[src/rtl/lib_arbiter_pkg.sv]
// Shared arbiter constants and scheduler types.
// Level-0 group geometry and the group scheduler state encoding.
package lib_arbiter_pkg;

  localparam int CONST0          = 4;
  localparam int Lvl0_GROUP_SIZE = 4;
  localparam int Lvl0_ADD        = 2;
  localparam int GRP_IDX_W       = $clog2(CONST0 * CONST0);

  typedef enum logic [1:0] {
    IDLE,
    GRANT,
    PAUSE
  } sched_state_t;

endpackage

[src/rtl/rr_pick.sv]
// Rotating priority encoder: first request strictly after last,
// searching modulo N with wrap-around.
module rr_pick
  import lib_arbiter_pkg::*;
#(
  parameter int N  = CONST0 * CONST0,
  parameter int IW = GRP_IDX_W
) (
  input  logic [N-1:0]  req_i,
  input  logic [IW-1:0] last_i,
  output logic [IW-1:0] idx_o,
  output logic          any_o
);

  // Scan from farthest to nearest so the nearest request wins.
  always_comb begin
    idx_o = '0;
    any_o = |req_i;
    for (int i = N; i >= 1; i--) begin
      if (req_i[(int'(last_i) + i) % N]) begin
        idx_o = IW'((int'(last_i) + i) % N);
      end
    end
  end

endmodule

[src/rtl/l0_group_scheduler.sv]
// Round-robin level-0 group scheduler with grant sequencing,
// idle timeout, address merge and a 2-entry FWFT event FIFO.
module l0_group_scheduler
  import lib_arbiter_pkg::*;
#(
  parameter int N_GRP    = CONST0,
  parameter int GRP_SIZE = Lvl0_GROUP_SIZE,
  parameter int ADD_W    = Lvl0_ADD,
  parameter int TIMEOUT  = 64
) (
  input  logic                                clk_i,
  input  logic                                reset_i,
  input  logic [N_GRP-1:0][N_GRP-1:0]         req_i,
  input  logic                                active_i,
  input  logic [ADD_W-1:0]                    x_add_i,
  input  logic [ADD_W-1:0]                    y_add_i,
  input  logic                                grp_release_i,
  output logic [N_GRP-1:0][N_GRP-1:0]         gnt_o,
  output logic                                event_valid_o,
  input  logic                                event_ready_i,
  output logic [ADD_W+$clog2(N_GRP)-1:0]      event_x_o,
  output logic [ADD_W+$clog2(N_GRP)-1:0]      event_y_o,
  output logic                                busy_o,
  output logic                                timeout_o
);

  localparam int NG2 = N_GRP * N_GRP;
  localparam int IW  = $clog2(NG2);
  localparam int RW  = $clog2(N_GRP);
  localparam int AW  = ADD_W + RW;
  localparam int CW  = $clog2(TIMEOUT);

  sched_state_t   state_q, state_d;
  logic [IW-1:0]  last_q, last_d;
  logic [RW-1:0]  row_q, row_d;
  logic [RW-1:0]  col_q, col_d;
  logic [NG2-1:0] sel_q, sel_d;
  logic [NG2-1:0] gnt_q, gnt_d;
  logic [CW-1:0]  cnt_q, cnt_d;
  logic           tmo_q, tmo_d;
  logic [1:0]     fcnt_q, fcnt_d;
  logic [AW-1:0]  ex0_q, ex0_d, ex1_q, ex1_d;
  logic [AW-1:0]  ey0_q, ey0_d, ey1_q, ey1_d;

  logic [NG2-1:0] req_flat;
  logic [IW-1:0]  win_idx;
  logic           any_req;
  logic           push, pop, tmo_hit;
  logic [1:0]     wslot;
  logic [AW-1:0]  new_x, new_y;

  assign req_flat = req_i;

  rr_pick #(
    .N  (NG2),
    .IW (IW)
  ) u_pick (
    .req_i  (req_flat),
    .last_i (last_q),
    .idx_o  (win_idx),
    .any_o  (any_req)
  );

  assign push    = (state_q == GRANT) && active_i;
  assign pop     = (fcnt_q != 2'd0) && event_ready_i;
  assign tmo_hit = !active_i && (cnt_q == CW'(TIMEOUT - 1));
  assign new_x   = AW'(row_q) * AW'(GRP_SIZE) + AW'(x_add_i);
  assign new_y   = AW'(col_q) * AW'(GRP_SIZE) + AW'(y_add_i);

  // FIFO: head in slot 0, pop shifts, push lands after survivors.
  always_comb begin
    ex0_d  = ex0_q;
    ex1_d  = ex1_q;
    ey0_d  = ey0_q;
    ey1_d  = ey1_q;
    fcnt_d = fcnt_q + {1'b0, push} - {1'b0, pop};
    wslot  = fcnt_q - {1'b0, pop};
    if (pop) begin
      ex0_d = ex1_q;
      ey0_d = ey1_q;
    end
    if (push) begin
      if (wslot == 2'd0) begin
        ex0_d = new_x;
        ey0_d = new_y;
      end else begin
        ex1_d = new_x;
        ey1_d = new_y;
      end
    end
  end

  // Grant sequencing: pick, hold until release/timeout, pause when full.
  always_comb begin
    state_d = state_q;
    last_d  = last_q;
    row_d   = row_q;
    col_d   = col_q;
    sel_d   = sel_q;
    gnt_d   = gnt_q;
    cnt_d   = cnt_q;
    tmo_d   = 1'b0;
    unique case (state_q)
      IDLE: begin
        gnt_d = '0;
        if (any_req && fcnt_d != 2'd2) begin
          state_d = GRANT;
          last_d  = win_idx;
          row_d   = RW'(int'(win_idx) / N_GRP);
          col_d   = RW'(int'(win_idx) % N_GRP);
          sel_d   = NG2'(1) << win_idx;
          gnt_d   = NG2'(1) << win_idx;
          cnt_d   = '0;
        end
      end
      GRANT: begin
        cnt_d = active_i ? '0 : cnt_q + CW'(1);
        if (grp_release_i || tmo_hit) begin
          state_d = IDLE;
          gnt_d   = '0;
          tmo_d   = tmo_hit && !grp_release_i;
        end else if (fcnt_d == 2'd2) begin
          state_d = PAUSE;
          gnt_d   = '0;
        end
      end
      PAUSE: begin
        gnt_d = '0;
        if (fcnt_d != 2'd2) begin
          state_d = GRANT;
          gnt_d   = sel_q;
        end
      end
      default: begin
        state_d = IDLE;
        gnt_d   = '0;
      end
    endcase
  end

  // State, pointer and FIFO registers.
  always_ff @(posedge clk_i) begin
    if (reset_i) begin
      state_q <= IDLE;
      last_q  <= IW'(NG2 - 1);
      row_q   <= '0;
      col_q   <= '0;
      sel_q   <= '0;
      gnt_q   <= '0;
      cnt_q   <= '0;
      tmo_q   <= 1'b0;
      fcnt_q  <= '0;
      ex0_q   <= '0;
      ex1_q   <= '0;
      ey0_q   <= '0;
      ey1_q   <= '0;
    end else begin
      state_q <= state_d;
      last_q  <= last_d;
      row_q   <= row_d;
      col_q   <= col_d;
      sel_q   <= sel_d;
      gnt_q   <= gnt_d;
      cnt_q   <= cnt_d;
      tmo_q   <= tmo_d;
      fcnt_q  <= fcnt_d;
      ex0_q   <= ex0_d;
      ex1_q   <= ex1_d;
      ey0_q   <= ey0_d;
      ey1_q   <= ey1_d;
    end
  end

  assign gnt_o         = gnt_q;
  assign event_valid_o = (fcnt_q != 2'd0);
  assign event_x_o     = ex0_q;
  assign event_y_o     = ey0_q;
  assign busy_o        = (state_q != IDLE);
  assign timeout_o     = tmo_q;

endmodule

[config.mk]
export PLATFORM = asap7
export DESIGN_NAME = l0_group_scheduler
export DESIGN_NICKNAME = d
export VERILOG_FILES = /design/src/rtl/lib_arbiter_pkg.sv /design/src/rtl/rr_pick.sv /design/src/rtl/l0_group_scheduler.sv
export SDC_FILE = /design/constraint.sdc
export NUM_CORES = 1
export LEC_CHECK = 0
export ABC_AREA = 1
export CORE_MARGIN = 1
export CORE_UTILIZATION = 50
export CORNER = BC
export CTS_CLUSTER_DIAMETER = 30
export DETAILED_ROUTE_END_ITERATION = 8
export DONT_BUFFER_PORTS = 1
export PLACE_DENSITY = 0.8
export SETUP_SLACK_MARGIN = 20.0
export SLEW_MARGIN = 20
export SYNTH_ARGS = -nofsm -noshare
export SYNTH_HDL_FRONTEND = slang
export SYNTH_SLANG_ARGS = --single-unit
[constraint.sdc]
# times in ps, capacitances in fF
create_clock -name clk_i -period 480 [get_ports clk_i]
set_input_delay 0 -clock clk_i [delete_from_list [all_inputs] [get_ports clk_i]]
set_output_delay 0 -clock clk_i [all_outputs]
set_load 3 [all_outputs]
[asap7_excerpts/config.mk]
# Some lines of asap7/config.mk
# The design's config.mk overrides what is set with ?=.
export DONT_USE_CELLS          = *x1p*_ASAP7* *xp*_ASAP7*
export DONT_USE_CELLS          += SDF* ICG*
export IO_PLACER_H             ?= M4
export IO_PLACER_V             ?= M5
export PLACE_DENSITY ?= 0.60
export MIN_ROUTING_LAYER       ?= M2
export MIN_CLK_ROUTING_LAYER   ?= M4
export MAX_ROUTING_LAYER       ?= M7
[asap7_excerpts/tech.lef]
# Some lines of asap7/lef/asap7_tech_1x_201209.lef
LAYER M1
  TYPE ROUTING ;
  DIRECTION VERTICAL ;
  PITCH 0.036 ;
  WIDTH 0.018 ;
END M1
LAYER M2
  TYPE ROUTING ;
  DIRECTION HORIZONTAL ;
  WIDTH 0.018 ;
  PITCH 0.045 0.036 ;
END M2
LAYER M3
  TYPE ROUTING ;
  DIRECTION VERTICAL ;
  PITCH 0.036 ;
  WIDTH 0.018 ;
END M3
LAYER M4
  TYPE ROUTING ;
  DIRECTION HORIZONTAL ;
  PITCH 0.048 ;
  WIDTH 0.024 ;
END M4
LAYER M5
  TYPE ROUTING ;
  DIRECTION VERTICAL ;
  PITCH 0.048 ;
  WIDTH 0.024 ;
END M5
LAYER M6
  TYPE ROUTING ;
  DIRECTION HORIZONTAL ;
  PITCH 0.064 ;
  WIDTH 0.032 ;
END M6
LAYER M7
  TYPE ROUTING ;
  DIRECTION VERTICAL ;
  PITCH 0.064 ;
  WIDTH 0.032 ;
  TYPE ROUTING ;
  DIRECTION VERTICAL ;
END M7
# Some lines of asap7/lef/asap7sc7p5t_28_R_1x_220121a.lef
SITE asap7sc7p5t
  CLASS CORE ;
  SIZE 0.054 BY 0.270 ;
END asap7sc7p5t
[asap7_excerpts/setRC.tcl]
# Some lines of asap7/setRC.tcl
# kohm/um and fF/um, for estimates until the routed wires are extracted.
set_layer_rc -layer M2 -resistance 4.62311E-02 -capacitance 1.84542E-01
set_layer_rc -layer M3 -resistance 3.63251E-02 -capacitance 1.53955E-01
set_layer_rc -layer M4 -resistance 2.03083E-02 -capacitance 1.89434E-01
set_layer_rc -layer M5 -resistance 1.93005E-02 -capacitance 1.71593E-01
set_layer_rc -layer M6 -resistance 1.18619E-02 -capacitance 1.76146E-01
set_layer_rc -layer M7 -resistance 1.25311E-02 -capacitance 1.47030E-01
set_wire_rc -signal -resistance 3.23151E-02 -capacitance 1.73323E-01
set_wire_rc -clock -resistance 5.13971E-02 -capacitance 1.44549E-01
[asap7_excerpts/cells.lib]
/* Excerpt of the cell library that the flow read, with its values unchanged. Cells: for some kinds
   of gate, the type with the most instances after synthesis of run 1. Some cells of the worst setup
   path after synthesis of run 1 are included. Delay tables are given for some arcs of that path,
   cut to the rows and columns near its slews and loads. The other tables are samples, cut to their
   first index points. All files have the units and conditions of the first. Other cells, attributes
   and tables are omitted. */
/* asap7/lib/NLDM/asap7sc7p5t_AO_RVT_FF_nldm_211120.lib.gz */
library (asap7sc7p5t_AO_RVT_FF_nldm_211120) {
  delay_model : table_lookup;
  capacitive_load_unit (1,ff);
  leakage_power_unit : "1pW";
  time_unit : "1ps";
  voltage_unit : "1V";
  nom_temperature : 0;
  nom_voltage : 0.77;
  operating_conditions (PVT_0P77V_0C) {
    process : 1;
    temperature : 0;
    voltage : 0.77;
  }
  lu_table_template (delay_template_7x7_x1) {
    variable_1 : input_net_transition;
    variable_2 : total_output_net_capacitance;
  }
  power_lut_template (power_template_7x7_x1) {
    variable_1 : input_transition_time;
    variable_2 : total_output_net_capacitance;
  }
  cell (AO21x1_ASAP7_75t_R) {
    area : 0.08748;
    pin (Y) {
      direction : output;
      function : "(A1 * A2) + (B)";
      max_capacitance : 46.08;
      timing () {
        related_pin : "A1";
        timing_sense : positive_unate;
        timing_type : combinational;
        cell_fall (delay_template_7x7_x1) {
          index_1 ("10, 20, 40");
          index_2 ("1.44, 2.88");
          values ( \
            "17.9323, 21.7202", \
            "20.8265, 24.6215", \
            "25.0844, 28.9883" \
          );
        }
      }
    }
    pin (A1) {
      direction : input;
      capacitance : 0.620008;
      rise_capacitance : 0.620008;
      fall_capacitance : 0.611597;
    }
    pin (A2) {
      direction : input;
      capacitance : 0.634173;
      rise_capacitance : 0.634173;
      fall_capacitance : 0.634001;
    }
    pin (B) {
      direction : input;
      capacitance : 0.634463;
      rise_capacitance : 0.626818;
      fall_capacitance : 0.634463;
    }
  }
  cell (AOI21x1_ASAP7_75t_R) {
    area : 0.11664;
    leakage_power () {
      value : 80.7926;
    }
    pin (Y) {
      direction : output;
      function : "(!A1 * !B) + (!A2 * !B)";
      max_capacitance : 23.04;
      internal_power () {
        related_pin : "B";
        when : "(!A1 * !A2)";
        rise_power (power_template_7x7_x1) {
          index_1 ("5, 10, 20");
          index_2 ("0.36, 0.72");
          values ( \
            "0.3248, 0.329582", \
            "0.319334, 0.321987", \
            "0.323579, 0.324528" \
          );
        }
      }
    }
    pin (A1) {
      direction : input;
      capacitance : 1.23979;
      rise_capacitance : 1.22328;
      fall_capacitance : 1.23979;
    }
    pin (A2) {
      direction : input;
      capacitance : 1.08977;
      rise_capacitance : 1.08884;
      fall_capacitance : 1.08977;
    }
    pin (B) {
      direction : input;
      capacitance : 1.24162;
      rise_capacitance : 1.24162;
      fall_capacitance : 1.23913;
    }
  }
}
/* asap7/lib/NLDM/asap7sc7p5t_INVBUF_RVT_FF_nldm_220122.lib.gz */
library (asap7sc7p5t_INVBUF_RVT_FF_nldm_211120) {
  lu_table_template (delay_template_7x7_x1) {
    variable_1 : input_net_transition;
    variable_2 : total_output_net_capacitance;
  }
  cell (BUFx3_ASAP7_75t_R) {
    area : 0.08748;
    pin (Y) {
      direction : output;
      function : "A";
      max_capacitance : 92.16;
      timing () {
        related_pin : "A";
        timing_sense : positive_unate;
        timing_type : combinational;
        cell_fall (delay_template_7x7_x1) {
          index_1 ("5, 10, 20");
          index_2 ("11.52, 23.04, 46.08");
          values ( \
            "21.2998, 30.376, 48.2728", \
            "22.91, 31.9999, 49.9048", \
            "26.0084, 35.091, 52.977" \
          );
        }
      }
    }
    pin (A) {
      direction : input;
      capacitance : 0.693513;
      rise_capacitance : 0.693366;
      fall_capacitance : 0.693513;
    }
  }
  cell (INVx1_ASAP7_75t_R) {
    area : 0.04374;
    leakage_power () {
      value : 32.6162;
    }
    pin (Y) {
      direction : output;
      function : "!A";
      max_capacitance : 46.08;
      timing () {
        related_pin : "A";
        timing_sense : negative_unate;
        timing_type : combinational;
        cell_rise (delay_template_7x7_x1) {
          index_1 ("5, 10, 20");
          index_2 ("0.72, 1.44");
          values ( \
            "5.14806, 7.10554", \
            "6.61307, 8.77241", \
            "8.68634, 11.5546" \
          );
        }
      }
    }
    pin (A) {
      direction : input;
      capacitance : 0.683716;
      rise_capacitance : 0.683678;
      fall_capacitance : 0.683716;
    }
  }
}
/* asap7/lib/NLDM/asap7sc7p5t_OA_RVT_FF_nldm_211120.lib.gz */
library (asap7sc7p5t_OA_RVT_FF_nldm_211120) {
  lu_table_template (delay_template_7x7_x1) {
    variable_1 : input_net_transition;
    variable_2 : total_output_net_capacitance;
  }
  cell (OAI21x1_ASAP7_75t_R) {
    area : 0.11664;
    pin (Y) {
      direction : output;
      function : "(!A1 * !A2) + (!B)";
      max_capacitance : 46.08;
      timing () {
        related_pin : "A2";
        timing_sense : negative_unate;
        timing_type : combinational;
        cell_fall (delay_template_7x7_x1) {
          index_1 ("5, 10, 20, 40");
          index_2 ("0.72, 1.44, 2.88");
          values ( \
            "6.1407, 7.62529, 10.5357", \
            "7.03989, 8.62288, 11.5487", \
            "8.36556, 10.1542, 13.3661", \
            "10.1684, 12.3779, 16.1787" \
          );
        }
      }
    }
    pin (A1) {
      direction : input;
      capacitance : 1.23921;
      rise_capacitance : 1.23921;
      fall_capacitance : 1.22492;
    }
    pin (A2) {
      direction : input;
      capacitance : 1.07892;
      rise_capacitance : 1.07761;
      fall_capacitance : 1.07892;
    }
    pin (B) {
      direction : input;
      capacitance : 1.37889;
      rise_capacitance : 1.37827;
      fall_capacitance : 1.37889;
    }
  }
}
/* asap7/lib/NLDM/asap7sc7p5t_SIMPLE_RVT_FF_nldm_211120.lib.gz */
library (asap7sc7p5t_SIMPLE_RVT_FF_nldm_250407) {
  lu_table_template (delay_template_7x7) {
    variable_1 : input_net_transition;
    variable_2 : total_output_net_capacitance;
  }
  power_lut_template (power_template_7x7) {
    variable_1 : input_transition_time;
    variable_2 : total_output_net_capacitance;
  }
  cell (NAND2x1_ASAP7_75t_R) {
    area : 0.08748;
    cell_leakage_power : 73.0228;
    leakage_power () {
      value : 73.0228;
    }
    pin (Y) {
      direction : output;
      function : "(!A) + (!B)";
      max_capacitance : 46.08;
      timing () {
        related_pin : "A";
        timing_sense : negative_unate;
        timing_type : combinational;
        cell_rise (delay_template_7x7) {
          index_1 ("20, 40, 80");
          index_2 ("0.72, 1.44");
          values ( \
            "12.2943, 14.6909", \
            "16.4925, 19.5726", \
            "22.6271, 26.6672" \
          );
        }
      }
      internal_power () {
        related_pin : "B";
        rise_power (power_template_7x7) {
          index_1 ("5, 10");
          index_2 ("0.72, 1.44");
          values ( \
            "0.258992, 0.283162", \
            "0.236216, 0.257186" \
          );
        }
      }
    }
    pin (A) {
      direction : input;
      capacitance : 1.07898;
      rise_capacitance : 1.07898;
      fall_capacitance : 1.04531;
    }
    pin (B) {
      direction : input;
      capacitance : 1.08055;
      rise_capacitance : 1.07894;
      fall_capacitance : 1.08055;
    }
  }
  cell (NOR2x1_ASAP7_75t_R) {
    area : 0.08748;
    cell_leakage_power : 45.8729;
    leakage_power () {
      value : 45.8729;
    }
    pin (Y) {
      direction : output;
      function : "(!A * !B)";
      max_capacitance : 46.08;
      timing () {
        related_pin : "B";
        timing_sense : negative_unate;
        timing_type : combinational;
        cell_rise (delay_template_7x7) {
          index_1 ("20, 40");
          index_2 ("0.72, 1.44");
          values ( \
            "9.11875, 11.9025", \
            "11.4874, 15.1058" \
          );
        }
      }
    }
    pin (A) {
      direction : input;
      capacitance : 1.08944;
      rise_capacitance : 1.05275;
      fall_capacitance : 1.08944;
    }
    pin (B) {
      direction : input;
      capacitance : 1.10419;
      rise_capacitance : 1.10419;
      fall_capacitance : 1.10223;
    }
  }
}
/* asap7/lib/NLDM/asap7sc7p5t_SEQ_RVT_FF_nldm_220123.lib */
library (asap7sc7p5t_SEQ_RVT_FF_nldm_220123) {
  lu_table_template (delay_template_7x7) {
    variable_1 : input_net_transition;
    variable_2 : total_output_net_capacitance;
  }
  cell (DFFHQNx1_ASAP7_75t_R) {
    area : 0.2916;
    pin (QN) {
      direction : output;
      function : "IQN";
      max_capacitance : 46.08;
      timing () {
        related_pin : "CLK";
        timing_sense : non_unate;
        timing_type : rising_edge;
        cell_rise (delay_template_7x7) {
          index_1 ("5, 10");
          index_2 ("2.88, 5.76");
          values ( \
            "42.5329, 51.6495", \
            "44.0722, 53.2093" \
          );
        }
      }
    }
    pin (CLK) {
      direction : input;
      capacitance : 0.52201;
      rise_capacitance : 0.517449;
      fall_capacitance : 0.52201;
    }
    pin (D) {
      direction : input;
      capacitance : 0.62135;
      rise_capacitance : 0.62135;
      fall_capacitance : 0.619256;
    }
    ff (IQN,IQNN) {
      clocked_on : "CLK";
      next_state : "!D";
    }
  }
}
-- The excerpt's cells in the synthesized netlist of run 1
- instances and area (library cell ; number ; area (µm²)):
    INVx1 ; 167 ; 7.305
    NAND2x1 ; 132 ; 11.547
    AOI21x1 ; 103 ; 12.014
    NOR2x1 ; 81 ; 7.086
    OAI21x1 ; 80 ; 9.331
    AO21x1 ; 75 ; 6.561
    DFFHQNx1 ; 67 ; 19.537
    BUFx3 ; 11 ; 0.962
    other types (21) ; 177 ; 19.858
    all cells ; 893 ; 94.201

-- Slew, load and delay along the worst setup path after synthesis of run 1
No wires, ideal clock.
- path type: register to register
- launch clock arrival: 0.0 ps
- arcs (library cell ; pins ; edge in and out ; input slew (ps) ; fanout ; load (fF) ; arc delay (ps)):
    DFFHQNx1 ; CLK->QN ; rise->rise ; 0.0 ; 3 ; 3.57 ; 43.2
    BUFx6f ; A->Y ; rise->rise ; 29.8 ; 10 ; 10.59 ; 21.2
    BUFx3 ; A->Y ; rise->rise ; 14.5 ; 10 ; 11.71 ; 24.4
    AOI21x1 ; A1->Y ; rise->fall ; 26.4 ; 9 ; 9.39 ; 30.2
    NAND2x1 ; A->Y ; fall->rise ; 47.8 ; 1 ; 1.38 ; 20.7
    OAI21x1 ; B->Y ; rise->fall ; 22.5 ; 2 ; 1.63 ; 12.6
    NAND2x1 ; B->Y ; fall->rise ; 18.1 ; 2 ; 2.46 ; 15.3
    OAI21x1 ; B->Y ; rise->fall ; 20.8 ; 6 ; 5.64 ; 21.2
    AO21x1 ; A1->Y ; fall->fall ; 31.0 ; 2 ; 1.92 ; 24.5
    INVx1 ; A->Y ; fall->rise ; 13.6 ; 1 ; 1.38 ; 9.6
    OAI21x1 ; B->Y ; rise->fall ; 11.9 ; 1 ; 1.09 ; 9.0
    AOI21x1 ; A2->Y ; fall->rise ; 10.8 ; 1 ; 1.08 ; 9.9
    OAI21x1 ; A2->Y ; rise->fall ; 15.3 ; 1 ; 1.09 ; 8.6
    AOI21x1 ; A2->Y ; fall->rise ; 10.8 ; 1 ; 1.08 ; 9.9
    OAI21x1 ; A2->Y ; rise->fall ; 13.4 ; 1 ; 1.08 ; 8.3
    NAND2x1 ; B->Y ; fall->rise ; 10.8 ; 1 ; 1.09 ; 9.1
    AOI21x1 ; A2->Y ; rise->fall ; 12.2 ; 1 ; 0.69 ; 7.2
    BUFx3 ; A->Y ; fall->fall ; 10.5 ; 9 ; 11.97 ; 23.4
    NOR2x1 ; B->Y ; fall->rise ; 22.7 ; 1 ; 0.61 ; 9.0
    OA21x2 ; A1->Y ; rise->rise ; 11.7 ; 1 ; 0.62 ; 16.3
- data arrival time: 333.3 ps
- required time: 464.9 ps
- slack: 131.6 ps

==> results of run 1 <==
[cell type report]
class / count / area [sq um] / area share
Inverter: 175 / 7.859 / 0.08017
Tap cell: 100 / 2.916 / 0.02975
Timing Repair Buffer: 32 / 2.493 / 0.02544
Sequential cell: 67 / 19.57 / 0.1996
Clock inverter: 3 / 0.2187 / 0.002231
Multi-Input combinational cell: 613 / 63.35 / 0.6463
Clock buffer: 13 / 1.618 / 0.01651
[per-stage QoR]
stage / utilization / std cells / setup slack (ps)
final: 0.5315 / 1003 / 36.95
after detailed placement: 0.5115 / 962 / 40.61
after global placement: 0.5115 / 962 / 50.76
after CTS: 0.5314 / 1003 / 42.01
after floorplan: - / 893 / 131.6
after global routing: 0.5315 / 1003 / 33.15
[per-layer routing]
metal / up-vias / share of wire / track usage
M3: 330 / 0.51 / 0.1928
M2: 3738 / 0.38 / 0.2180
M6: 0 / 0 / 0
M5: 0 / 0.015 / 0.01543
M1: 2873 / - / -
M4: 46 / 0.093 / 0.02283
M7: - / 0 / 0
[critical path, cell delays in order (launching register included)]
cell and delay (ps):
DFFHQNx2 66, BUFx6f 32, NAND2x1 28, OAI21x1 18, NAND2x1 19, NAND2x1 11
NAND2x1 11, OAI21x1 14, NAND2x1 17, OAI21x1 22, AO21x1 26, INVx1 10
OAI21x1 10, AOI21x1 10, OAI21x1 9, AOI21x1 11, OAI21x1 9, NAND2x1 10
AOI21x1 34, NAND3x1 32, AOI21x1 9
[kinds of logic after synthesis]
kind of cell              count (synthesis)  share of synthesized area
AOI/OAI and AO/OA                       299                     0.3510
DFF                                      67                     0.2074
and+or+nand+nor                         302                     0.3010
xor gates and xnor gates                 12                    0.02043
buffers and inverters                   213                     0.1201
[cell usage after synthesis]
library cell and n:
AND5x1 3, AOI21x1 103, XNOR2x2 1, NAND2x2 3, BUFx4f 1, AND2x2 21, OA211x2 21, INVx1 167
INVx2 5, OR3x1 1, OR2x2 3, AO32x1 1, BUFx2 21, OAI21x1 80, BUFx12f 1, AOI211x1 9
NAND3x1 16, NOR2x2 8, BUFx3 11, AND4x1 3, DFFHQNx1 67, INVx4 3, AO21x1 75, BUFx6f 4
NOR2x1 81, NAND2x1 132, XOR2x2 11, OA21x2 10, AND3x1 31
[registers in the layout, summed over array words and instances, names as in the netlist]
register and count:
event_x_o 4, timeout_o 1, event_y_o 4, state_q 2, gnt_o 16, sel_q 16, fcnt_q 2, last_q 4
cnt_q 6, ex1_q 4, row_q 2, col_q 2, ey1_q 4
[timing repair]
item / CTS / global route
hold buffers: 25 / 0
hold endpoints to repair: 57 / 0
setup buffers: 0 / 0
resized for setup: 0 / 1
endpoints found under the setup margin: 0 / 7
[path summary, 6_finish.rpt]
kind / endpoint / slack, ps / cells after the start / startpoint
worst max-delay path: sel_q[9] / 37 / 20 / last_q[0]
worst min-delay path: fcnt_q[0] / 1 / 5 / event_ready_i
worst max register to register: sel_q[9] / 37 / 20 / last_q[0]
worst min register to register: event_y_o[3] / 45 / 1 / col_q[1]
==> metrics.csv, run 1 <==
metric;value;unit
wl_m3;937;um
wl_m4;171;um
dp.final_hpwl;1.420;mm
ant_nets;0;
rows;50;
finalSetupViolCount;0;
yosys.cell_types.count;29;
mappedNetlistArea;94.20;sq um
wl_per_cell;1.833;um
start_kind;flip-flop;
nets;923;
clk_latency;47;ps
fin_worst_skew;2.907;ps
io_buffers;0;
max_slew_margin;0.3724;
worst_slew_pin_slew;200.8;ps
clk_pin_slew_worst_paths;17;ps
vias;6987;
finalCriticalPeriod;443.0;ps
slew_violations;0;
first_iter_violations;176;
fin_area;98.02;sq um
first_pass_iters;4;
clock-root-buffer;BUFx4;
grt_pass1_wl;3.046;mm
dieArea;247.3;sq um
h-tree-depth;3;
timing.fmax;2.257;GHz
worstPathArrival;484;ps
cap_violations;0;
synth_top_cell_by_area;DFFHQNx1;
grtUsageTotal;0.09311;
status;finished clean;
ys_seq_area_frac;0.2074;
avgViaCountPerCell;6.966;
cp_max_fo;38;
overflow;0;
yosys_warnings;1;
worstSetupPathType;reg -> reg;
synth_fp_nets;918;
clockBufferDepth;2;
fp.coreArea;184.4;sq um
synth.avg_cell_area;0.1055;sq um
post_dp_cell_area;94.35;sq um
wl_m2;702;um
n_fill_cell;975;
start_util;0.5107;
mostFrequentLayoutCells;INVx1 (167), NAND2x1 (132), AOI21x1 (103);
routabilityCongestion;0.5954;
antenna_cells;0;
fin_crit_sh;0.9230;
required;521;ps
drc_errors;0;
final_common_cell;INVx1;
cts_tree;done;
ys_ff_latch;67;
synthCells;893;
numCtsBuffers;9;
grt_max_degree;48;
worst_hold_slack;1.003;ps
hp-class;in -> reg;
area_growth;4.055;%
num_io_pins;52;
setup_tns;0;ps
cts_sinks;67;
crit_path_end_kind;flip-flop;
synth_top_area_frac;0.2074;
rsz0062_at_grt;false;
grt_pass1_vias;6494;
hold_viol_final;0;
die_h;15.73;um
synth_area_leaders;DFFHQNx1 (21%), AOI21x1 (13%), NAND2x1 (12%), OAI21x1 (9.9%), INVx1 (7.8%);
die_w;15.73;um
totalWireLength;1.839;mm
layout-drive-gt1-share;0.1506;
Power of run 1 is not shown: default switching activity piles up to over one toggle a cycle in this logic, so the estimate is an artifact.
==> run 2, diff against run 1 <==
--- a/config.mk
+++ b/config.mk
@@ -5,11 +5,10 @@
 export SDC_FILE = /design/constraint.sdc
 export NUM_CORES = 1
 export LEC_CHECK = 0
-export ABC_AREA = 1
 export CORE_MARGIN = 1
 export CORE_UTILIZATION = 50
 export CORNER = BC
-export CTS_CLUSTER_DIAMETER = 30
+export CTS_CLUSTER_DIAMETER = 5
 export DETAILED_ROUTE_END_ITERATION = 8
 export DONT_BUFFER_PORTS = 1
 export PLACE_DENSITY = 0.8
==> run 2 against run 1 <==
  * Worst setup slack gained 29 ps
  * Clock-buffer cell count fell by 1
  * Global-route usage is 0.87 points higher
  * Area after synthesis decreased by 12%
  * Synthesized cell count down 18%
  * Core utilization up 0.48 points
  * Largest cell class unchanged
==> metrics.csv, run 2 <==
metric;value;unit;change
overflow;0;;unchanged
fp.coreArea;163.1;sq um;was 184.4 sq um
cp_top_family;compound AO/OA/AOI/OAI gates;;unchanged
grtUsageTotal;0.1018;;was 0.09311
hp-class;in -> reg;;unchanged
grt_max_degree;43;;was 48
start_kind;flip-flop;;unchanged
mostFrequentLayoutCells;INVx1 (82), AO21x1 (78), OA211x2 (70);;was INVx1 (167), NAND2x1 (132), AOI21x1 (103)
layout-drive-gt1-share;0.3378;;was 0.1506
nets;763;;was 923
ys_seq_area_frac;0.2353;;was 0.2074
grt_pass1_wl;3.023;mm;was 3.046 mm
cts_sinks;67;;unchanged
dieArea;221.6;sq um;was 247.3 sq um
die_w;14.89;um;was 15.73 um
num_io_pins;52;;unchanged
post_cts_resized;0;;unchanged
crit_chain;BUFx6f, NAND2x1, OA211x2, OR3x1, AO21x1, AND2x2, OA211x2, OA211x2, NAND3x1, AO31x2, AND3x1, AO32x1;;was BUFx6f, NAND2x1, OAI21x1, NAND2x1, NAND2x1, NAND2x1, OAI21x1, NAND2x1, OAI21x1, AO21x1, INVx1, OAI21x1, AOI21x1, OAI21x1, AOI21x1, OAI21x1, NAND2x1, AOI21x1, NAND3x1, AOI21x1
die_h;14.89;um;was 15.73 um
cp_max_fo;42;;was 38
synth_most_common_cell;INVx1;;unchanged
finalSetupViolCount;0;;unchanged
cp_slowest_stage_delay;84;ps;was 66 ps
wl_m4;207;um;was 171 um
wl_m3;998;um;was 937 um
post-route-util;0.5363;;was 0.5315
synth_area_leaders;DFFHQNx1 (24%), OA211x2 (9.8%), AO21x1 (8.2%), OA21x2 (6.8%), NAND2x1 (5.6%);;was DFFHQNx1 (21%), AOI21x1 (13%), NAND2x1 (12%), OAI21x1 (9.9%), INVx1 (7.8%)
routabilityCongestion;0.6157;;was 0.5954
r2r_start;last_q[1];;was last_q[0]
status;finished clean;;unchanged
h-tree-depth;3;;unchanged
synthCells;732;;was 893
ys_ff_latch;67;;unchanged
timing.fmax;2.415;GHz;was 2.257 GHz
ys.flop_type;DFFHQNx1;;unchanged
antenna_cells;0;;unchanged
required;518;ps;was 521 ps
clock-root-buffer;BUFx4;;unchanged
cts_tree;done;;unchanged
r2r_slack;66;ps;was 37 ps
yosys.cell_types.count;39;;was 29
max_slew_margin;0.6189;;was 0.3724
fin_crit_sh;0.8626;;was 0.9230
place_inst;790;;was 962
dp.final_hpwl;1.430;mm;was 1.420 mm
synth_fp_nets;757;;was 918
wl_per_cell;2.269;um;was 1.833 um
hold_viol_final;0;;unchanged
hold_path_startpoint;event_ready_i;;unchanged
drc_errors;0;;unchanged
numCtsBuffers;9;;unchanged
synth_top_area_frac;0.2353;;was 0.2074
area_growth;5.356;%;was 4.055%
cp.buffers_inverters;1;;was 2
worstSetupPathType;reg -> reg;;unchanged
mappedNetlistArea;83.02;sq um;was 94.20 sq um
worstReg2RegEnd;sel_q[0];;was sel_q[9]
totalWireLength;1.899;mm;was 1.839 mm
avgViaCountPerCell;8.271;;was 6.966
reg2reg_depth;12;;was 20
synth_top_cell_by_area;DFFHQNx1;;unchanged
synth.avg_cell_area;0.1134;sq um;was 0.1055 sq um
worstPathArrival;452;ps;was 484 ps
clk_latency;47;ps;about the same
wl_m2;644;um;was 702 um
crit_path_end_kind;flip-flop;;unchanged
setup_tns;0;ps;unchanged
slowest_stage;DFFHQNx1;;was DFFHQNx2
first_pass_iters;4;;unchanged
yosys_warnings;1;;unchanged
first_iter_violations;162;;was 176
rows;47;;was 50
postCtsSetupRepairBufs;0;;unchanged
vias;6923;;was 6987
io_buffers;0;;unchanged
clk_pin_slew_worst_paths;18;ps;was 17 ps
finalCriticalPeriod;414.0;ps;was 443.0 ps
rsz0062_at_grt;false;;unchanged
async_flop_share;0;;unchanged
final_common_cell;INVx1;;unchanged
ant_nets;0;;unchanged
cap_violations;0;;unchanged
slew_violations;0;;unchanged
grt_pass1_vias;6313;;was 6494
worst_slew_pin_slew;122.0;ps;was 200.8 ps
instances_no_fill;837;;was 1003
start_util;0.5090;;was 0.5107
synth_common_cells;INVx1 (82), AO21x1 (78), OA211x2 (70), DFFHQNx1 (67), OA21x2 (55);;was INVx1 (167), NAND2x1 (132), AOI21x1 (103), NOR2x1 (81), OAI21x1 (80)
fin_worst_skew;3.032;ps;was 2.907 ps
clockBufferDepth;2;;unchanged
holdPathEnd;event_y_o[1];;was fcnt_q[0]
hold_depth;4;;was 5
path_common_cell;OA211x2;;
run 2: kinds of logic after synthesis:
| family | count (synthesis) | synth area share |
|---|---|---|
| DFF | 67 | 0.2353 |
| AOI/OAI and AO/OA | 285 | 0.3853 |
| xor gates and xnor gates | 19 | 0.03688 |
| and+or+nand+nor | 234 | 0.2569 |
| buffers and inverters | 127 | 0.08553 |
run 2: what timing repair did:
item                                   CTS  global route
endpoints found under the hold margin   29             1
setup endpoints to repair                0             0
hold buffers                            30             1
run 2: cell type report:
cell class	count	area [sq um]
clock buffers	12	1.823
clock inverters	4	0.3208
fillers	820	75.63
inverters	83	3.645
multi-input cells	538	56.38
flip-flops and latches	67	19.54
well taps	94	2.741
repair buffers	39	3.018
run 2: metrics by stage:
stage	worst slack (ps)	area (sq um)	hold slack [ps]
2_1_floorplan	135.0	83.02	6.727
4_1_cts	75.11	87.39	0.6036
3_5_place_dp	72.89	83.06	-3.911
5_1_grt	60.07	87.47	1.071
6_report	65.97	87.47	2.542
3_3_place_gp	79.09	83.06	-3.902
run 2: tightest hold or removal path: cells and delay by family:
kind	cells	cell delay, ps
AOI/OAI and AO/OA	3	48
and+or+nand+nor	1	13
run 2: layer usage:
metal  up-vias  part of all wire  GRT usage
M7           -                 0          0
M2        3687              0.34     0.2135
M4          57              0.11    0.02538
M6           0                 0          0
M1        2652                 -          -
M3         527              0.53     0.2261
M5           0             0.025    0.02385
run 2: how the worst max path moves through the flow:
| stage | end | cells past startpoint | startpoint | slack (ps) |
|---|---|---|---|---|
| floorplan | sel_q[2] | 12 | last_q[0] | 135 |
| global placement | sel_q[2] | 12 | last_q[1] | 79 |
| detailed placement | sel_q[0] | 12 | last_q[1] | 73 |
| CTS | sel_q[0] | 12 | last_q[1] | 75 |
| global route | sel_q[2] | 12 | last_q[1] | 60 |
| finish | sel_q[0] | 12 | last_q[1] | 66 |
Power of run 2 is left out for the same reason.
==> run 3, diff against run 2 <==
--- a/config.mk
+++ b/config.mk
@@ -6,12 +6,12 @@
 export NUM_CORES = 1
 export LEC_CHECK = 0
 export CORE_MARGIN = 1
-export CORE_UTILIZATION = 50
+export CORE_UTILIZATION = 30
 export CORNER = BC
 export CTS_CLUSTER_DIAMETER = 5
 export DETAILED_ROUTE_END_ITERATION = 8
 export DONT_BUFFER_PORTS = 1
-export PLACE_DENSITY = 0.8
+export PLACE_DENSITY = 0.58
 export SETUP_SLACK_MARGIN = 20.0
 export SLEW_MARGIN = 20
 export SYNTH_ARGS = -nofsm -noshare
==> run 3 against run 2 <==
  * Clock skew rose by 0.30 ps
  * Worst setup slack got worse by 13 ps
  * Critical path depth down 1
  * Wire length rose by 6.7%
  * Via count is 1.8% lower
  * Clock-buffer cell count unchanged
  * Hold slack better by 0.12 ps
  * Cell area is 1.7% higher
  * Critical endpoint is now sel_q[2]
==> metrics.csv, run 3 (same netlist as run 2, synthesis figures left out) <==
metric;value;unit;change
max_slew_margin;0.5181;;was 0.6189
final_common_cell;INVx1;;unchanged
status;finished clean;;unchanged
r2r_slack;53;ps;was 66 ps
finalCriticalPeriod;426.7;ps;was 414.0 ps
rows;61;;was 47
cts_tree;done;;unchanged
cap_violations;0;;unchanged
drc_errors;0;;unchanged
post_cts_resized;0;;unchanged
wl_per_cell;2.327;um;was 2.269 um
fin_area;88.92;sq um;was 87.47 sq um
worstSetupPathType;reg -> reg;;unchanged
postCtsSetupRepairBufs;0;;unchanged
start_kind;flip-flop;;unchanged
die_h;18.64;um;was 14.89 um
fin_worst_skew;3.336;ps;was 3.032 ps
cp_slowest_stage_delay;64;ps;was 84 ps
totalWireLength;2.027;mm;was 1.899 mm
wl_m2;840;um;was 644 um
grt_pass1_wl;3.111;mm;was 3.023 mm
crit_path_end_kind;flip-flop;;unchanged
slowest_stage;DFFHQNx1;;unchanged
start_util;0.3041;;was 0.5090
place_ws;54.91;ps;was 72.89 ps
finalWorstSetupSlack;53.30;ps;was 65.97 ps
wl_m4;216;um;was 207 um
fin_crit_sh;0.8890;;was 0.8626
area_growth;7.112;%;was 5.356%
clk_latency;48;ps;was 47 ps
io_buffers;0;;unchanged
grtUsageTotal;0.06992;;was 0.1018
antenna_cells;0;;unchanged
crit_chain;INVx1, OA211x2, OR3x1, AO21x2, OA211x2, AOI22x1, AO211x2, AND4x2, AO21x2, AND4x2, AO32x1;;was BUFx6f, NAND2x1, OA211x2, OR3x1, AO21x1, AND2x2, OA211x2, OA211x2, NAND3x1, AO31x2, AND3x1, AO32x1
first_iter_violations;214;;was 162
nets;769;;was 763
cp_max_fo;22;;was 42
grt_pass1_vias;6009;;was 6313
dp.final_hpwl;1.481;mm;was 1.430 mm
required;519;ps;was 518 ps
setup_tns;0;ps;unchanged
hp-class;in -> reg;;unchanged
clockBufferDepth;2;;unchanged
dieArea;347.3;sq um;was 221.6 sq um
postCtsHoldBufs;35;;was 30
clk_pin_slew_worst_paths;18;ps;about the same
rsz0062_at_grt;false;;unchanged
grt_max_degree;57;;was 43
cts_sinks;67;;unchanged
post_dp_cell_area;84.05;sq um;was 83.06 sq um
avgViaCountPerCell;7.803;;was 8.271
mostFrequentLayoutCells;INVx1 (82), AO21x1 (78), OA211x2 (70);;unchanged
worst_slew_pin_slew;154.2;ps;was 122.0 ps
routabilityCongestion;0.5915;;was 0.6157
wl_m3;944;um;was 998 um
finalSetupViolCount;0;;unchanged
clock-root-buffer;BUFx4;;unchanged
timing.fmax;2.344;GHz;was 2.415 GHz
worst_hold_slack;2.665;ps;was 2.542 ps
vias;6796;;was 6923
hold_viol_final;0;;unchanged
die_w;18.64;um;was 14.89 um
worstPathArrival;466;ps;was 452 ps
overflow;0;;unchanged
ant_nets;0;;unchanged
layout-drive-gt1-share;0.3431;;was 0.3378
first_pass_iters;4;;unchanged
h-tree-depth;3;;unchanged
num_io_pins;52;;unchanged
fp.coreArea;273.0;sq um;was 163.1 sq um
slew_violations;0;;unchanged
numCtsBuffers;9;;unchanged
## run 3: final timing paths
path	start	end	cells past startpoint
max reg2reg	last_q[0]	sel_q[2]	11
max	last_q[0]	sel_q[2]	11
min reg2reg	sel_q[1]	sel_q[1]	2
min	grp_release_i	timeout_o	6
## run 3: layout make-up
type                            instances  area, sq um
Tap cell                              122        3.558
Clock buffer                           12        2.027
Fill cell                            1333        184.1
Clock inverter                          4       0.2916
Inverter                               83        3.645
Sequential cell                        67        19.54
Multi-Input combinational cell        538        56.38
Timing Repair Buffer                   45        3.485
## run 3: worst max-delay path, delay by kind of cell, from the launching register on
kind / cells / cell delay, ps
compound gates: 7 / 196
buf+inv: 1 / 63
flops: 1 / 64
simple gates: 3 / 93
## run 3: metrics by stage
stage	utilization	instances
after floorplan	-	732
after global placement	0.3078	820
after detailed placement	0.3078	820
after CTS	0.3257	871
after global routing	0.3257	871
final	0.3257	871
## run 3: per-layer routing
layer / up-vias / share of wire / global-route usage
M3: 376 / 0.47 / 0.1366
M7: - / 0 / 0
M5: 0 / 0.013 / 0.01167
M2: 3727 / 0.41 / 0.1702
M4: 28 / 0.11 / 0.02231
M1: 2665 / - / -
M6: 0 / 0 / 0
Power of run 3 is left out for the same reason.
